$ cat src/rtl/mem_port_arbiter.sv
// mem_port_arbiter
// Arbitrates a fetch port and a load/store port onto one single-port memory bus.
// At most one bus transaction is outstanding. The memory stage wins simultaneous
// requests. On an ack, the other pending requester can be granted directly, so
// bus_req_o stays high across back-to-back transactions.
//
// Ports
//   clk_i, rst_i             clock, asynchronous active-high reset
//   start_i                  arbitration enable (no new grants while low)
//   if_req_i/if_addr_i       fetch request; if_rdata_o/if_valid_o completion
//   mem_req_i/mem_we_i/...   load/store request; mem_rdata_o/mem_valid_o completion
//   bus_*_o / bus_ack_i/...  registered memory request, one-cycle ack with read data
//   if_stall_o/mem_stall_o   stalls to the fetch / memory stage
//   if_stall_cnt_o/...       saturating stall counters (only with ARB_PERF_CNT_EN)
//
// Configuration macro: ARB_PERF_CNT_EN enables the stall counters and their ports.
module mem_port_arbiter #(
   parameter int unsigned ADDR_W = 32,
   parameter int unsigned DATA_W = 32,
   parameter int unsigned CNT_W  = 16
) (
   input  logic              clk_i,
   input  logic              rst_i,
   input  logic              start_i,
   input  logic              if_req_i,
   input  logic [ADDR_W-1:0] if_addr_i,
   output logic [DATA_W-1:0] if_rdata_o,
   output logic              if_valid_o,
   input  logic              mem_req_i,
   input  logic              mem_we_i,
   input  logic [ADDR_W-1:0] mem_addr_i,
   input  logic [DATA_W-1:0] mem_wdata_i,
   output logic [DATA_W-1:0] mem_rdata_o,
   output logic              mem_valid_o,
   output logic              bus_req_o,
   output logic              bus_we_o,
   output logic [ADDR_W-1:0] bus_addr_o,
   output logic [DATA_W-1:0] bus_wdata_o,
   input  logic              bus_ack_i,
   input  logic [DATA_W-1:0] bus_rdata_i,
`ifdef ARB_PERF_CNT_EN
   output logic [CNT_W-1:0]  if_stall_cnt_o,
   output logic [CNT_W-1:0]  mem_stall_cnt_o,
`endif
   output logic              if_stall_o,
   output logic              mem_stall_o
);

   localparam logic [1:0] StIdle    = 2'd0;
   localparam logic [1:0] StBusyIf  = 2'd1;
   localparam logic [1:0] StBusyMem = 2'd2;

   logic [1:0]        state_q, state_d;
   logic              bus_req_q, bus_req_d;
   logic              bus_we_q, bus_we_d;
   logic [ADDR_W-1:0] bus_addr_q, bus_addr_d;
   logic [DATA_W-1:0] bus_wdata_q, bus_wdata_d;
   logic              if_valid_q, if_valid_d;
   logic              mem_valid_q, mem_valid_d;
   logic [DATA_W-1:0] if_rdata_q, if_rdata_d;
   logic [DATA_W-1:0] mem_rdata_q, mem_rdata_d;

   logic if_pend, mem_pend;
   logic grant_if, grant_mem;

   // A requester still holds its req during its valid cycle; mask it so the
   // completed transaction is not granted a second time.
   assign if_pend  = if_req_i  & ~if_valid_q;
   assign mem_pend = mem_req_i & ~mem_valid_q;

   always_comb begin
      state_d     = state_q;
      bus_req_d   = bus_req_q;
      bus_we_d    = bus_we_q;
      bus_addr_d  = bus_addr_q;
      bus_wdata_d = bus_wdata_q;
      if_valid_d  = 1'b0;
      mem_valid_d = 1'b0;
      if_rdata_d  = if_rdata_q;
      mem_rdata_d = mem_rdata_q;
      grant_if    = 1'b0;
      grant_mem   = 1'b0;

      case (state_q)
         StIdle: begin
            if (start_i) begin
               if (mem_pend) begin
                  grant_mem = 1'b1;
               end else if (if_pend) begin
                  grant_if = 1'b1;
               end
            end
         end
         StBusyIf: begin
            if (bus_ack_i) begin
               if_valid_d = 1'b1;
               if_rdata_d = bus_rdata_i;
               if (start_i && mem_pend) begin
                  grant_mem = 1'b1;
               end else begin
                  state_d   = StIdle;
                  bus_req_d = 1'b0;
               end
            end
         end
         StBusyMem: begin
            if (bus_ack_i) begin
               mem_valid_d = 1'b1;
               // Stores leave the last load data visible.
               if (!bus_we_q) begin
                  mem_rdata_d = bus_rdata_i;
               end
               if (start_i && if_pend) begin
                  grant_if = 1'b1;
               end else begin
                  state_d   = StIdle;
                  bus_req_d = 1'b0;
               end
            end
         end
         default: begin
            state_d   = StIdle;
            bus_req_d = 1'b0;
         end
      endcase

      if (grant_mem) begin
         state_d     = StBusyMem;
         bus_req_d   = 1'b1;
         bus_we_d    = mem_we_i;
         bus_addr_d  = mem_addr_i;
         bus_wdata_d = mem_wdata_i;
      end else if (grant_if) begin
         state_d     = StBusyIf;
         bus_req_d   = 1'b1;
         bus_we_d    = 1'b0;
         bus_addr_d  = if_addr_i;
         bus_wdata_d = '0;
      end
   end

   always_ff @(posedge clk_i or posedge rst_i) begin
      if (rst_i) begin
         state_q     <= StIdle;
         bus_req_q   <= 1'b0;
         bus_we_q    <= 1'b0;
         bus_addr_q  <= '0;
         bus_wdata_q <= '0;
         if_valid_q  <= 1'b0;
         mem_valid_q <= 1'b0;
         if_rdata_q  <= '0;
         mem_rdata_q <= '0;
      end else begin
         state_q     <= state_d;
         bus_req_q   <= bus_req_d;
         bus_we_q    <= bus_we_d;
         bus_addr_q  <= bus_addr_d;
         bus_wdata_q <= bus_wdata_d;
         if_valid_q  <= if_valid_d;
         mem_valid_q <= mem_valid_d;
         if_rdata_q  <= if_rdata_d;
         mem_rdata_q <= mem_rdata_d;
      end
   end

   assign bus_req_o   = bus_req_q;
   assign bus_we_o    = bus_we_q;
   assign bus_addr_o  = bus_addr_q;
   assign bus_wdata_o = bus_wdata_q;
   assign if_valid_o  = if_valid_q;
   assign mem_valid_o = mem_valid_q;
   assign if_rdata_o  = if_rdata_q;
   assign mem_rdata_o = mem_rdata_q;

   assign if_stall_o  = if_req_i & ~if_valid_q;
   assign mem_stall_o = mem_req_i & ~mem_valid_q;

`ifdef ARB_PERF_CNT_EN
   logic [CNT_W-1:0] if_cnt_q, if_cnt_d;
   logic [CNT_W-1:0] mem_cnt_q, mem_cnt_d;

   // Saturating counters: stop at all-ones instead of wrapping.
   always_comb begin
      if_cnt_d  = if_cnt_q;
      mem_cnt_d = mem_cnt_q;
      if (if_stall_o && (if_cnt_q != '1)) begin
         if_cnt_d = if_cnt_q + 1'b1;
      end
      if (mem_stall_o && (mem_cnt_q != '1)) begin
         mem_cnt_d = mem_cnt_q + 1'b1;
      end
   end

   always_ff @(posedge clk_i or posedge rst_i) begin
      if (rst_i) begin
         if_cnt_q  <= '0;
         mem_cnt_q <= '0;
      end else begin
         if_cnt_q  <= if_cnt_d;
         mem_cnt_q <= mem_cnt_d;
      end
   end

   assign if_stall_cnt_o  = if_cnt_q;
   assign mem_stall_cnt_o = mem_cnt_q;
`endif

endmodule

$ cat config.mk
export PLATFORM = asap7
export DESIGN_NAME = mem_port_arbiter
export DESIGN_NICKNAME = d
export VERILOG_FILES = /design/src/rtl/mem_port_arbiter.sv
export SDC_FILE = /design/constraint.sdc
export NUM_CORES = 1
export LEC_CHECK = 0
export BUFFER_PORTS_ARGS = -buffer_cell BUFx2_ASAP7_75t_R
export CORE_MARGIN = 1
export CORE_UTILIZATION = 40
export CORNER = TC
export CTS_CLUSTER_SIZE = 25
export DETAILED_ROUTE_END_ITERATION = 6
export GPL_ROUTABILITY_DRIVEN = 0
export MAX_ROUTING_LAYER = M5
export PLACE_DENSITY = 0.7
export SYNTH_ARGS = -nofsm -noshare
export SYNTH_HDL_FRONTEND = slang
export SYNTH_SLANG_ARGS = --single-unit
export TNS_END_PERCENT = 1
$ cat constraint.sdc
# times in ps, capacitances in fF
create_clock -name clk_i -period 350 [get_ports clk_i]
set_clock_uncertainty 5 [all_clocks]
set_input_delay 35 -clock clk_i [delete_from_list [all_inputs] [get_ports clk_i]]
set_output_delay 35 -clock clk_i [all_outputs]
set_load 3 [all_outputs]
## After elaboration in Yosys (flattened, before gate mapping)

Cells that the tools add are included.

| operators by class | value |
|---|---|
| eq/ne operators | 7 |
| mux-type cells | 34 |
| bitwise operators | 5 |
| reduce and logical (&&, ||, !) cells | 7 |

Operators by type and width:

| cell | number |
|---|---|
| 32-bit 2-to-1 mux | 4 |
| 1-bit 2-to-1 mux | 20 |
| 4-bit inequality test, second input constant | 4 |
| 2-bit 2-to-1 mux | 6 |
| 2-bit one-hot mux with 3 select lines | 1 |
| 5-bit AND reduction | 1 |
| 1-bit one-hot mux with 2 select lines | 2 |
| 3-bit inequality test, second input constant | 1 |
| 1-bit NOT | 3 |
| 1-bit one-hot mux with 3 select lines | 1 |
| 3-bit AND reduction | 1 |
| 1-bit bitwise AND | 2 |
| 2-bit by 1-bit equality test with 1-bit output, second input constant | 1 |
| 2-bit equality test, second input constant | 1 |
| 1-bit logical AND | 2 |
| 2-bit logical NOT | 1 |
| 2-bit AND reduction | 1 |
| 2-bit nonzero test | 1 |

| storage, ports and cells | value |
|---|---|
| flip-flop bits (word level) | 134 |
| input bits | 135 |
| output and inout bits | 134 |
| logic and storage cells | 62 |

## Depth between registers and ports, before layout

Gate-level depths: netlist of the first run.

| logic depth | value |
|---|---|
| depth after elaboration | 8 |
| mapped depth | 8 |
| mapped depth without buffers | 4 |

## Worst setup path before layout of the first run

No wires, ideal clock.

| timing | value |
|---|---|
| kind | reg-to-reg |
| start | register state_q[1] |
| end | register bus_wdata_q[4] (netlist: bus_wdata_o[4]) |
| setup time | 18.8 ps |
| arrival | 220.4 ps |
| data required time | 326.2 ps |
| setup slack | 105.8 ps |
| cell stages (with the launch flop) | 9 |
| path buffers | 4 |
| clock period less this slack | 244.2 ps |
| cells stage by stage | DFFASRHQNx1 BUFx6f OR2x2 AND4x1 BUFx6f BUFx12f BUFx12f OAI21x1 OA21x2 |

| on the way | value |
|---|---|
| cells in the longest elaborated chain, start to end | 3 |
| elaborated cells on any way between the ends | 7 |
| those cells by class | eq/ne: 2; mux: 3; reduce/logical: 2 |

RTL lines:

| what | line | RTL |
|---|---|---|
| from (decl) | 53 | `logic [1:0] state_q, state_d;` |
| from (signal assigned) | 144 | `state_q <= StIdle;` |
| from (signal assigned) | 154 | `state_q <= state_d;` |
| 2-bit by 1-bit equality test with 1-bit output (tied with other cells) | 84 | `case (state_q)` |
| 1-bit one-hot mux with 2 select lines | 84 |  |
| 32-bit 2-to-1 mux or 2-bit nonzero test (tied branches) | -- |  |
| to (signal assigned) | 158 | `bus_wdata_q <= bus_wdata_d;` |
| to (decl) | 57 | `logic [DATA_W-1:0] bus_wdata_q, bus_wdata_d;` |

Several ways; a longest one is shown, not always the timed one.
A chain may end at the register's enable or synchronous reset.

## Final worst setup path of the first run

| timing | value |
|---|---|
| start | register state_q[1] |
| end | register bus_addr_q[2] (netlist: bus_addr_o[2]) |

| on the way | value |
|---|---|
| cells in the longest elaborated chain, start to end | 3 |
| elaborated cells on any way between the ends | 7 |
| those cells by class | eq/ne: 2; mux: 3; reduce/logical: 2 |

RTL lines:

| what | line | RTL |
|---|---|---|
| 2-bit by 1-bit equality test with 1-bit output (tied with other cells) | 84 |  |
| 1-bit one-hot mux with 2 select lines | 84 |  |
| 32-bit 2-to-1 mux or 2-bit nonzero test (tied branches) | -- |  |
| to (signal assigned) | 157 | `bus_addr_q <= bus_addr_d;` |
| to (decl) | 56 | `logic [ADDR_W-1:0] bus_addr_q, bus_addr_d;` |

Several ways; a longest one is shown, not always the timed one.

==> results of run 1 <==
## per-layer routing
metal,vias up,global-route usage [%],share of wire (%)
M7,-,-,0
M4,127,4.27,14
M3,619,18.4,45
M2,4258,22.4,37
M5,0,2.87,4.4
M1,3111,-,-
M6,0,-,0
## path summary, 6_finish.rpt
kind,start,to,slack [ps],cells after the start
max,state_q[1],bus_addr_o[2],20,6
min,rst_i,bus_addr_o[31],2,4
max reg2reg,state_q[1],bus_addr_o[2],20,6
min reg2reg,mem_rdata_o[19],mem_rdata_o[19],65,2
max in group asynchronous,rst_i,if_valid_o,196,5
min in group clk_i,bus_rdata_i[9],if_rdata_o[9],4,4
## critical path, delay by kind of cell, from the launching register on
kind                   cells  cell delay [ps]
AND/OR/NAND/NOR            2               85
buffers and inverters      2               59
AO/OA/AOI/OAI              2               54
flip-flops                 1               82
## where the power goes
group	switching [W]	internal, W
clock network	0.000190	0.000262
registers	0.000120	0.000728
logic	0.000506	0.000529
total	0.000817	0.00152
## final cells by class
type / count / area share, %
Clock buffer: 23 / 3.01
Multi-Input combinational cell: 310 / 22.1
Inverter: 137 / 4.23
Timing Repair Buffer: 539 / 28.1
Clock inverter: 9 / 0.552
Tap cell: 112 / 2.29
Sequential cell: 134 / 35.6
Tie cell: 134 / 4.11
## placed cells by master (no fill, tap or decap), types with 4 or more instances in the layout
master	synthesis	final
AO21x1	32	32
TIEHIx1	1	134
BUFx6f	14	5
INVx1	137	136
DFFASRHQNx1	134	134
OA22x2	32	32
NAND2x1	33	33
INVx3	0	4
OAI21x1	34	34
OA21x2	101	101
OR2x2	34	34
BUFx2	13	530
BUFx10	0	19
NOR2x1	32	32
BUFx3	8	5
## cell families (layout without fill, tap and decap cells)
family,Yosys count,count (layout),synth area share (%)
DFF,134,134,54.4
buffers and inverters,177,708,11.7
and+or+nand+nor,111,111,10.5
other,1,134,0.0469
AOI/OAI and AO/OA,199,199,23.3
## metrics by stage
| step | instance area (um2) | utilization (%) |
|---|---|---|
| 5_1_grt | 143 | 62.0 |
| 6_report | 143 | 62.0 |
| 3_5_place_dp | 119 | 51.5 |
| 4_1_cts | 140 | 61.0 |
| 3_3_place_gp | 119 | 51.5 |
| 2_1_floorplan | 99.1 | - |
## state kept, by name, indices dropped and copies added, names as in the netlist
register and flops:
bus_wdata_o 32, state_q 2, mem_valid_o 1, bus_req_o 1, if_valid_o 1, bus_we_o 1, if_rdata_o 32, mem_rdata_o 32
bus_addr_o 32
==> flow_summary.toml, run 1 <==
[setup_path]
required_ps = 407
setup.worst_path.start_class = "flip-flop"
crit_arrival_ps = 387
path_max_fanout = 62
slowest_delay_ps = 82
crit_chain = "OR2x2 > AND4x1 > BUFx24 > AO21x1 > OA22x2 > BUFx2"
worst-setup-path-type = "reg -> reg"
slowest_stage = "DFFASRHQNx1"
crit_path_end_kind = "flip-flop"

[global_route]
gr-usage-all-layers_pct = 12.6
grt_start_max_net_pins = 67
gr-total-overflow = 0
first_global_vias = 7809
grt_pass1_wl_um = 3770

[routing]
wl_m4_um = 328
wl_m2_um = 883
antenna_left = 0
viasPerCell = 5.80
avgRoutedWirePerCell_um = 1.73
drt-pass1-iter-count = 4
wl_um = 2410
drtIter0Drc = 150
dr_wl_m3_um = 1100
vias = 8115
drc = 0

[cts]
holdBufCountCts = 228
cts_root_buffer = "BUFx4"
cts_resized = 0
clk_latency_ps = 81
cts_buffer_depth = 2
cts_setup_buffers = 0
cts_sinks = 134
cts_tree = "built"
clk_pin_slew_worst_paths_ps = 17
htreeDepth = 4
cts_buffers = 17

[sta]
fmax_ghz = 3.03
min_period_over_period_pct = 94.2
timing.final.crit_period_ps = 330
tns_ps = 0
whs_ps = 1.92
layout_setup_ws_ps = 20.4
hold_viol = 0
slew_headroom_pct = 33.7
setup_viol = 0
rsz0062_at_grt = "no"
worst_pin_slew_ps = 212
drv_slew = 0

[yosys]
synth.distinct_cells = 21
synth_area_leaders = "DFFASRHQNx1, OA21x2, INVx1, OA22x2, OAI21x1"
synth_ff_type = "DFFASRHQNx1"
synth_area_per_cell_um2 = 0.150
synth-seq-area-share_pct = 54.4
yosysMostFrequentCell = "INVx1"
ys_async_sr_fraction_pct = 100
synth.largest_area_cell = "DFFASRHQNx1"
synth.yosys.warnings = 1
syn_inst = 622
synth_common_cells = "INVx1, DFFASRHQNx1, OA21x2"
syn_area_um2 = 93.3
synth_seq_cells = 134
synth_top_area_share_pct = 54.4

[die]
io_pins = 269
fp-row-count = 56
core-area_um2 = 230
die_x_um = 17.3
dieHeight_um = 17.3
dieArea_um2 = 298
start_util_pct = 40.5

[run]
cap_violations = 0

[finish]
final_layout_size_suffix_gt1_share_pct = 57.6
multi_input_area_um2 = 31.6
ff_latch_area_um2 = 50.8
finalNonFillerCells = 1398
nets = 1408
antennaDiodeCount = 0
nFillCells = 1169
syn_to_final_growth_pct = 52.9

[worst_hold_path]
hp-class = "in -> async"

[place]
dp_cells = 1106
port_buffers = 268
hpwl_um = 1600
place_ws_ps = 55.2

[power_and_ir_drop]
p_leak_nw = 104
pwr_density_cell_nw_per_um2 = 16400
vdd.ir_drop.worst_v = 0.00458
power_w = 0.00234

[run_status]
status = "finished clean"
Note: power is estimated with default switching activity, not from simulation.
==> run 2: changes to the inputs <==
--- a/config.mk
+++ b/config.mk
@@ -14,6 +14,7 @@
 export GPL_ROUTABILITY_DRIVEN = 0
 export MAX_ROUTING_LAYER = M5
 export PLACE_DENSITY = 0.7
+export SETUP_SLACK_MARGIN = 30.0
 export SYNTH_ARGS = -nofsm -noshare
 export SYNTH_HDL_FRONTEND = slang
 export SYNTH_SLANG_ARGS = --single-unit
==> flow_summary.toml, run 2 (synthesis gave the netlist of run 1 again) <==
[finish]
multi_input_area_um2 = 31.6
ff_latch_area_um2 = 50.8
antennaDiodeCount = 0
fin_area_um2 = 143
syn_to_final_growth_pct = 53.0
final_common_cell = "BUFx2"
nFillCells = 1172
final_layout_size_suffix_gt1_share_pct = 57.7
layout_common_cells = "BUFx2, INVx1, DFFASRHQNx1, TIEHIx1, OA21x2"
nets = 1409

[sta]
drv_slew = 0
worst_pin_slew_ps = 215
rsz0062_at_grt = "yes"
hold_viol = 0
tns_ps = 0
timing.final.crit_period_ps = 310
fmax_ghz = 3.23
setup_viol = 0
slew_headroom_pct = 32.8
min_period_over_period_pct = 88.6

[power_and_ir_drop]
pwr_density_cell_nw_per_um2 = 16400
p_clk_share_pct = 19.4
p_seq_share_pct = 36.3
p_sw_w = 0.000818
combPwrFrac_pct = 44.4
p_leak_nw = 104
internal_power_w = 0.00152
p_sw_share_pct = 35.0
vdd.ir_drop.worst_v = 0.00459

[routing]
dr_wl_m3_um = 1100
avgRoutedWirePerCell_um = 1.73
drtIter0Drc = 133
drc = 0
wl_m4_um = 326
viasPerCell = 5.76
wl_um = 2420
vias = 8063
wl_m2_um = 884
antenna_left = 0
drt-pass1-iter-count = 4

[cts]
htreeDepth = 4
clk_latency_ps = 81
cts_buffers = 17
cts_sinks = 134
cts_buffer_depth = 2
cts_tree = "built"
cts_root_buffer = "BUFx4"
clk_pin_slew_worst_paths_ps = 17

[die]
die_x_um = 17.3
fp-row-count = 56
dieArea_um2 = 298
start_util_pct = 40.5
dieHeight_um = 17.3
core-area_um2 = 230
io_pins = 269

[setup_path]
crit_arrival_ps = 367
slowest_delay_ps = 76
worst-setup-path-type = "reg -> reg"
crit_path_end_kind = "flip-flop"
slowest_stage = "DFFASRHQNx1"
path_max_fanout = 62
setup.worst_path.start_class = "flip-flop"
required_ps = 407
r2r_slack_ps = 40
crit_chain = "OR2x2 > AND4x2 > BUFx24 > AO21x1 > OA22x2 > BUFx2"

[global_route]
gr-total-overflow = 0
grt_start_max_net_pins = 67
grt_pass1_wl_um = 3770
gr-usage-all-layers_pct = 12.6
first_global_vias = 7809

[place]
hpwl_um = 1600
port_buffers = 268
placed_area_um2 = 119

[run_status]
status = "finished clean"

[worst_hold_path]
hp-class = "in -> async"

[run]
cap_violations = 0
[run 2: cell types whose count changed in the layout (fill, tap and decap cells not counted), sizes merged]
cell	previous run	this run
BUF	562	563
[run 2: critical path, delay by kind of cell, from the launching register on]
kind	cells	cell delay, ps
flops	1	76
simple gates	2	80
buf+inv	2	54
compound gates	2	53
[run 2: power groups by stage]
stage                     combinational, W  clock [W]  sequential [W]
after global routing               0.00108   0.000474        0.000860
after CTS                          0.00103   0.000459        0.000848
final                              0.00104   0.000453        0.000848
after detailed placement          0.000950          0        0.000856
after floorplan                   0.000681          0        0.000842
after global placement            0.000946          0        0.000854
[run 2: path summary, 6_finish.rpt]
path | start | depth (start not counted) | endpoint
max | state_q[1] | 6 | bus_addr_o[1]
min | rst_i | 4 | bus_addr_o[31]
max reg2reg | state_q[1] | 6 | bus_addr_o[1]
min reg2reg | mem_rdata_o[19] | 2 | mem_rdata_o[19]
max in group asynchronous | rst_i | 5 | if_valid_o
min in group clk_i | bus_rdata_i[9] | 4 | if_rdata_o[9]
[run 2: stage by stage]
step           util (%)  std cells  setup WS, ps  hold slack, ps  total power [W]
6_report           62.0       1399          40.1            1.26          0.00234
5_1_grt            62.0       1399          26.8         0.00622          0.00242
4_1_cts            61.0       1366          34.7           -22.1          0.00234
3_3_place_gp       51.5       1106          58.8            57.3          0.00180
2_1_floorplan         -        755           106            33.0          0.00152
3_5_place_dp       51.5       1106          55.2            57.3          0.00181
[run 2: repair_timing]
action | 4_1_cts | 5_1_grt
resized for setup | 0 | 1
endpoints found under the setup margin | 0 | 23
hold buffers | 228 | 32
setup buffers | 0 | 1
hold endpoints to repair | 194 | 96
[run 2: final cells by class]
cell class / count / area share (%)
repair buffers: 540 / 28.1
clock buffers: 23 / 3.01
clock inverters: 9 / 0.551
inverters: 137 / 4.23
multi-input cells: 310 / 22.1
tie cells: 134 / 4.10
well taps: 112 / 2.29
flip-flops and latches: 134 / 35.6
[run 2: routing by layer]
metal / vias to the layer above / GRT usage, % / share of wire, %
M1: 3113 / - / -
M2: 4219 / 22.4 / 37
M3: 602 / 18.4 / 45
M4: 129 / 4.27 / 13
M5: 0 / 2.87 / 4.4
M6: 0 / - / 0
M7: - / - / 0
==> run 3: changes to the inputs <==
--- a/config.mk
+++ b/config.mk
@@ -5,6 +5,7 @@
 export SDC_FILE = /design/constraint.sdc
 export NUM_CORES = 1
 export LEC_CHECK = 0
+export ABC_AREA = 1
 export BUFFER_PORTS_ARGS = -buffer_cell BUFx2_ASAP7_75t_R
 export CORE_MARGIN = 1
 export CORE_UTILIZATION = 40
@@ -13,7 +14,7 @@
 export DETAILED_ROUTE_END_ITERATION = 6
 export GPL_ROUTABILITY_DRIVEN = 0
 export MAX_ROUTING_LAYER = M5
-export PLACE_DENSITY = 0.7
+export PLACE_DENSITY_LB_ADDON = 0.25
 export SETUP_SLACK_MARGIN = 30.0
 export SYNTH_ARGS = -nofsm -noshare
 export SYNTH_HDL_FRONTEND = slang
==> constraint.sdc (replaced) <==
# times in ps, capacitances in fF
create_clock -name clk_i -period 250 [get_ports clk_i]
set_clock_uncertainty 5 [all_clocks]
set_input_delay 25 -clock clk_i [delete_from_list [all_inputs] [get_ports clk_i]]
set_output_delay 25 -clock clk_i [all_outputs]
set_load 3 [all_outputs]
==> flow_summary.toml, run 3 <==
[setup_path]
r2r-start = "state_q[1]"
path_max_fanout = 21
crit_chain = "OAI21x1 > BUFx3 > BUFx10 > NOR3x1 > NOR2x1 > NOR2x1 > NOR2x1"
worst-setup-path-type = "reg -> reg"
setup.worst_path.start_class = "flip-flop"
critPathTopFamily = "flip-flops"
cpMostUsedCell = "NOR2x1"
slowest_stage = "DFFASRHQNx1"
slowest_delay_ps = 78
required_ps = 308
crit_path_end_kind = "flip-flop"
crit_arrival_ps = 326
startpoint = "state_q[1]"
critical_path_buf_inv_count = 2

[die]
dieHeight_um = 18.0
core-area_um2 = 255
start_util_pct = 40.4
dieArea_um2 = 326
io_pins = 269
die_x_um = 18.0
fp-row-count = 59

[finish]
layout_common_cells = "BUFx2, DFFASRHQNx1, TIEHIx1"
antennaDiodeCount = 0
fin_area_um2 = 168
nets = 1596
final_common_cell = "BUFx2"
finalNonFillerCells = 1592
syn_to_final_growth_pct = 63.0
final_layout_size_suffix_gt1_share_pct = 48.4
nFillCells = 1277

[routing]
viasPerCell = 5.86
antenna_left = 0
avgRoutedWirePerCell_um = 1.84
drt-pass1-iter-count = 4
wl_um = 2930
vias = 9332
drc = 0
drtIter0Drc = 176

[global_route]
first_global_vias = 9110
grt_start_max_net_pins = 41
gr-usage-all-layers_pct = 13.8
gr-total-overflow = 0
grt_pass1_wl_um = 4450

[sta]
min_period_over_period_pct = 107
hold_viol = 0
timing.final.crit_period_ps = 268
whs_ps = 2.04
rsz0062_at_grt = "yes"
layout_setup_ws_ps = -17.8
drv_slew = 0
fmax_ghz = 3.73
slew_headroom_pct = 48.7
worst_pin_slew_ps = 164
setup_viol = 100

[place]
place_ws_ps = -23.7
placed_area_um2 = 132
dp_cells = 1243
hpwl_um = 1870
port_buffers = 268

[cts]
cts_buffer_depth = 2
cts_root_buffer = "BUFx4"
htreeDepth = 4
clk_pin_slew_worst_paths_ps = 16
clk_latency_ps = 84
cts_tree = "built"
cts_buffers = 17
cts_sinks = 134

[yosys]
synth.distinct_cells = 17
synth_top_area_share_pct = 49.3
synth.largest_area_cell = "DFFASRHQNx1"
synth_area_per_cell_um2 = 0.139
synth_seq_cells = 134
syn_inst = 739
synth-seq-area-share_pct = 49.3
synth_ff_type = "DFFASRHQNx1"
synth.yosys.warnings = 1
yosysMostFrequentCell = "INVx1"
synth_common_cells = "INVx1, DFFASRHQNx1, NOR2x1"
syn_area_um2 = 103
ys_async_sr_fraction_pct = 100
synth_area_leaders = "DFFASRHQNx1, NOR2x1, NOR3x1, AO21x1, INVx1"

[power_and_ir_drop]
pwr_density_cell_nw_per_um2 = 21000
p_leak_nw = 125
vdd.ir_drop.worst_v = 0.0109

[run_status]
violations = "setup timing"
status = "complete, but fails checks"

[worst_hold_path]
min-delay-start = "start_i"
hp-class = "in -> reg"

[run]
cap_violations = 0
[run 3: cell types whose count changed after synthesis, moves of 64 or more]
cell / before / now
NOR3x1: 0 / 64
NOR2x1: 32 / 131
OA21x2: 101 / 1
AND3x1: 3 / 67
AO21x1: 32 / 100
[run 3: layer usage]
metal / global-route usage (%) / wire, um
M7: - / 0
M6: - / 0
M5: 3.60 / 140
M4: 4.44 / 337
M3: 21.4 / 1420
M2: 22.8 / 1040
[run 3: worst paths after layout]
kind / to / slack, ps / cells after the start
max: bus_addr_o[16] / -18 / 7
min: state_q[0] / 2 / 5
max reg2reg: bus_addr_o[16] / -18 / 7
min reg2reg: bus_req_o / 62 / 3
max in group asynchronous: if_rdata_o[0] / 144 / 6
min in group asynchronous: bus_addr_o[3] / 19 / 6
[run 3: tightest hold or removal path, stage by stage]
cell and delay, ps:
BUFx2 19, AND2x4 20, NAND2x2 12, INVx2 8
AO21x1 21
[run 3: cells by family after synthesis]
family,count (synthesis),synth area share [%]
compound gates,137,12.7
buf+inv,193,9.93
flops,134,49.3
other cells,1,0.0425
simple gates,274,28.0
[run 3: area by class of cell]
type | count | area (um2) | share of cell area (%)
timing repair buffer | 622 | 51.8 | 30.9
sequential | 134 | 50.8 | 30.3
multi-input combinational | 411 | 43.4 | 25.8
inverter | 141 | 6.75 | 4.02
tie | 134 | 5.86 | 3.49
clock buffer | 19 | 3.62 | 2.15
tap | 118 | 3.44 | 2.05
clock inverter | 13 | 2.20 | 1.31
[run 3: through the flow]
step           power [W]  util, %  setup TNS, ps
2_1_floorplan    0.00213        -          -1803
4_1_cts          0.00337     63.0          -1027
3_5_place_dp     0.00260     52.0          -1127
5_1_grt          0.00364     65.9          -1887
3_3_place_gp     0.00259     52.0           -739
6_report         0.00352     65.9          -1001
[run 3: where the power goes]
part	switching, W	leakage (nW)	internal (W)	total, W
registers	0.000136	23.2	0.000994	0.00113
logic	0.000935	95.0	0.000828	0.00176
clock network	0.000299	7.06	0.000329	0.000628
[run 3: timing repair]
action                                 4_1_cts  5_1_grt
cloned                                       6        1
hold buffers                               259       46
setup buffers                                3        2
setup endpoints to repair                  154      231
endpoints found under the hold margin      167       31
resized for setup                           72      132
pin swaps                                    6       11
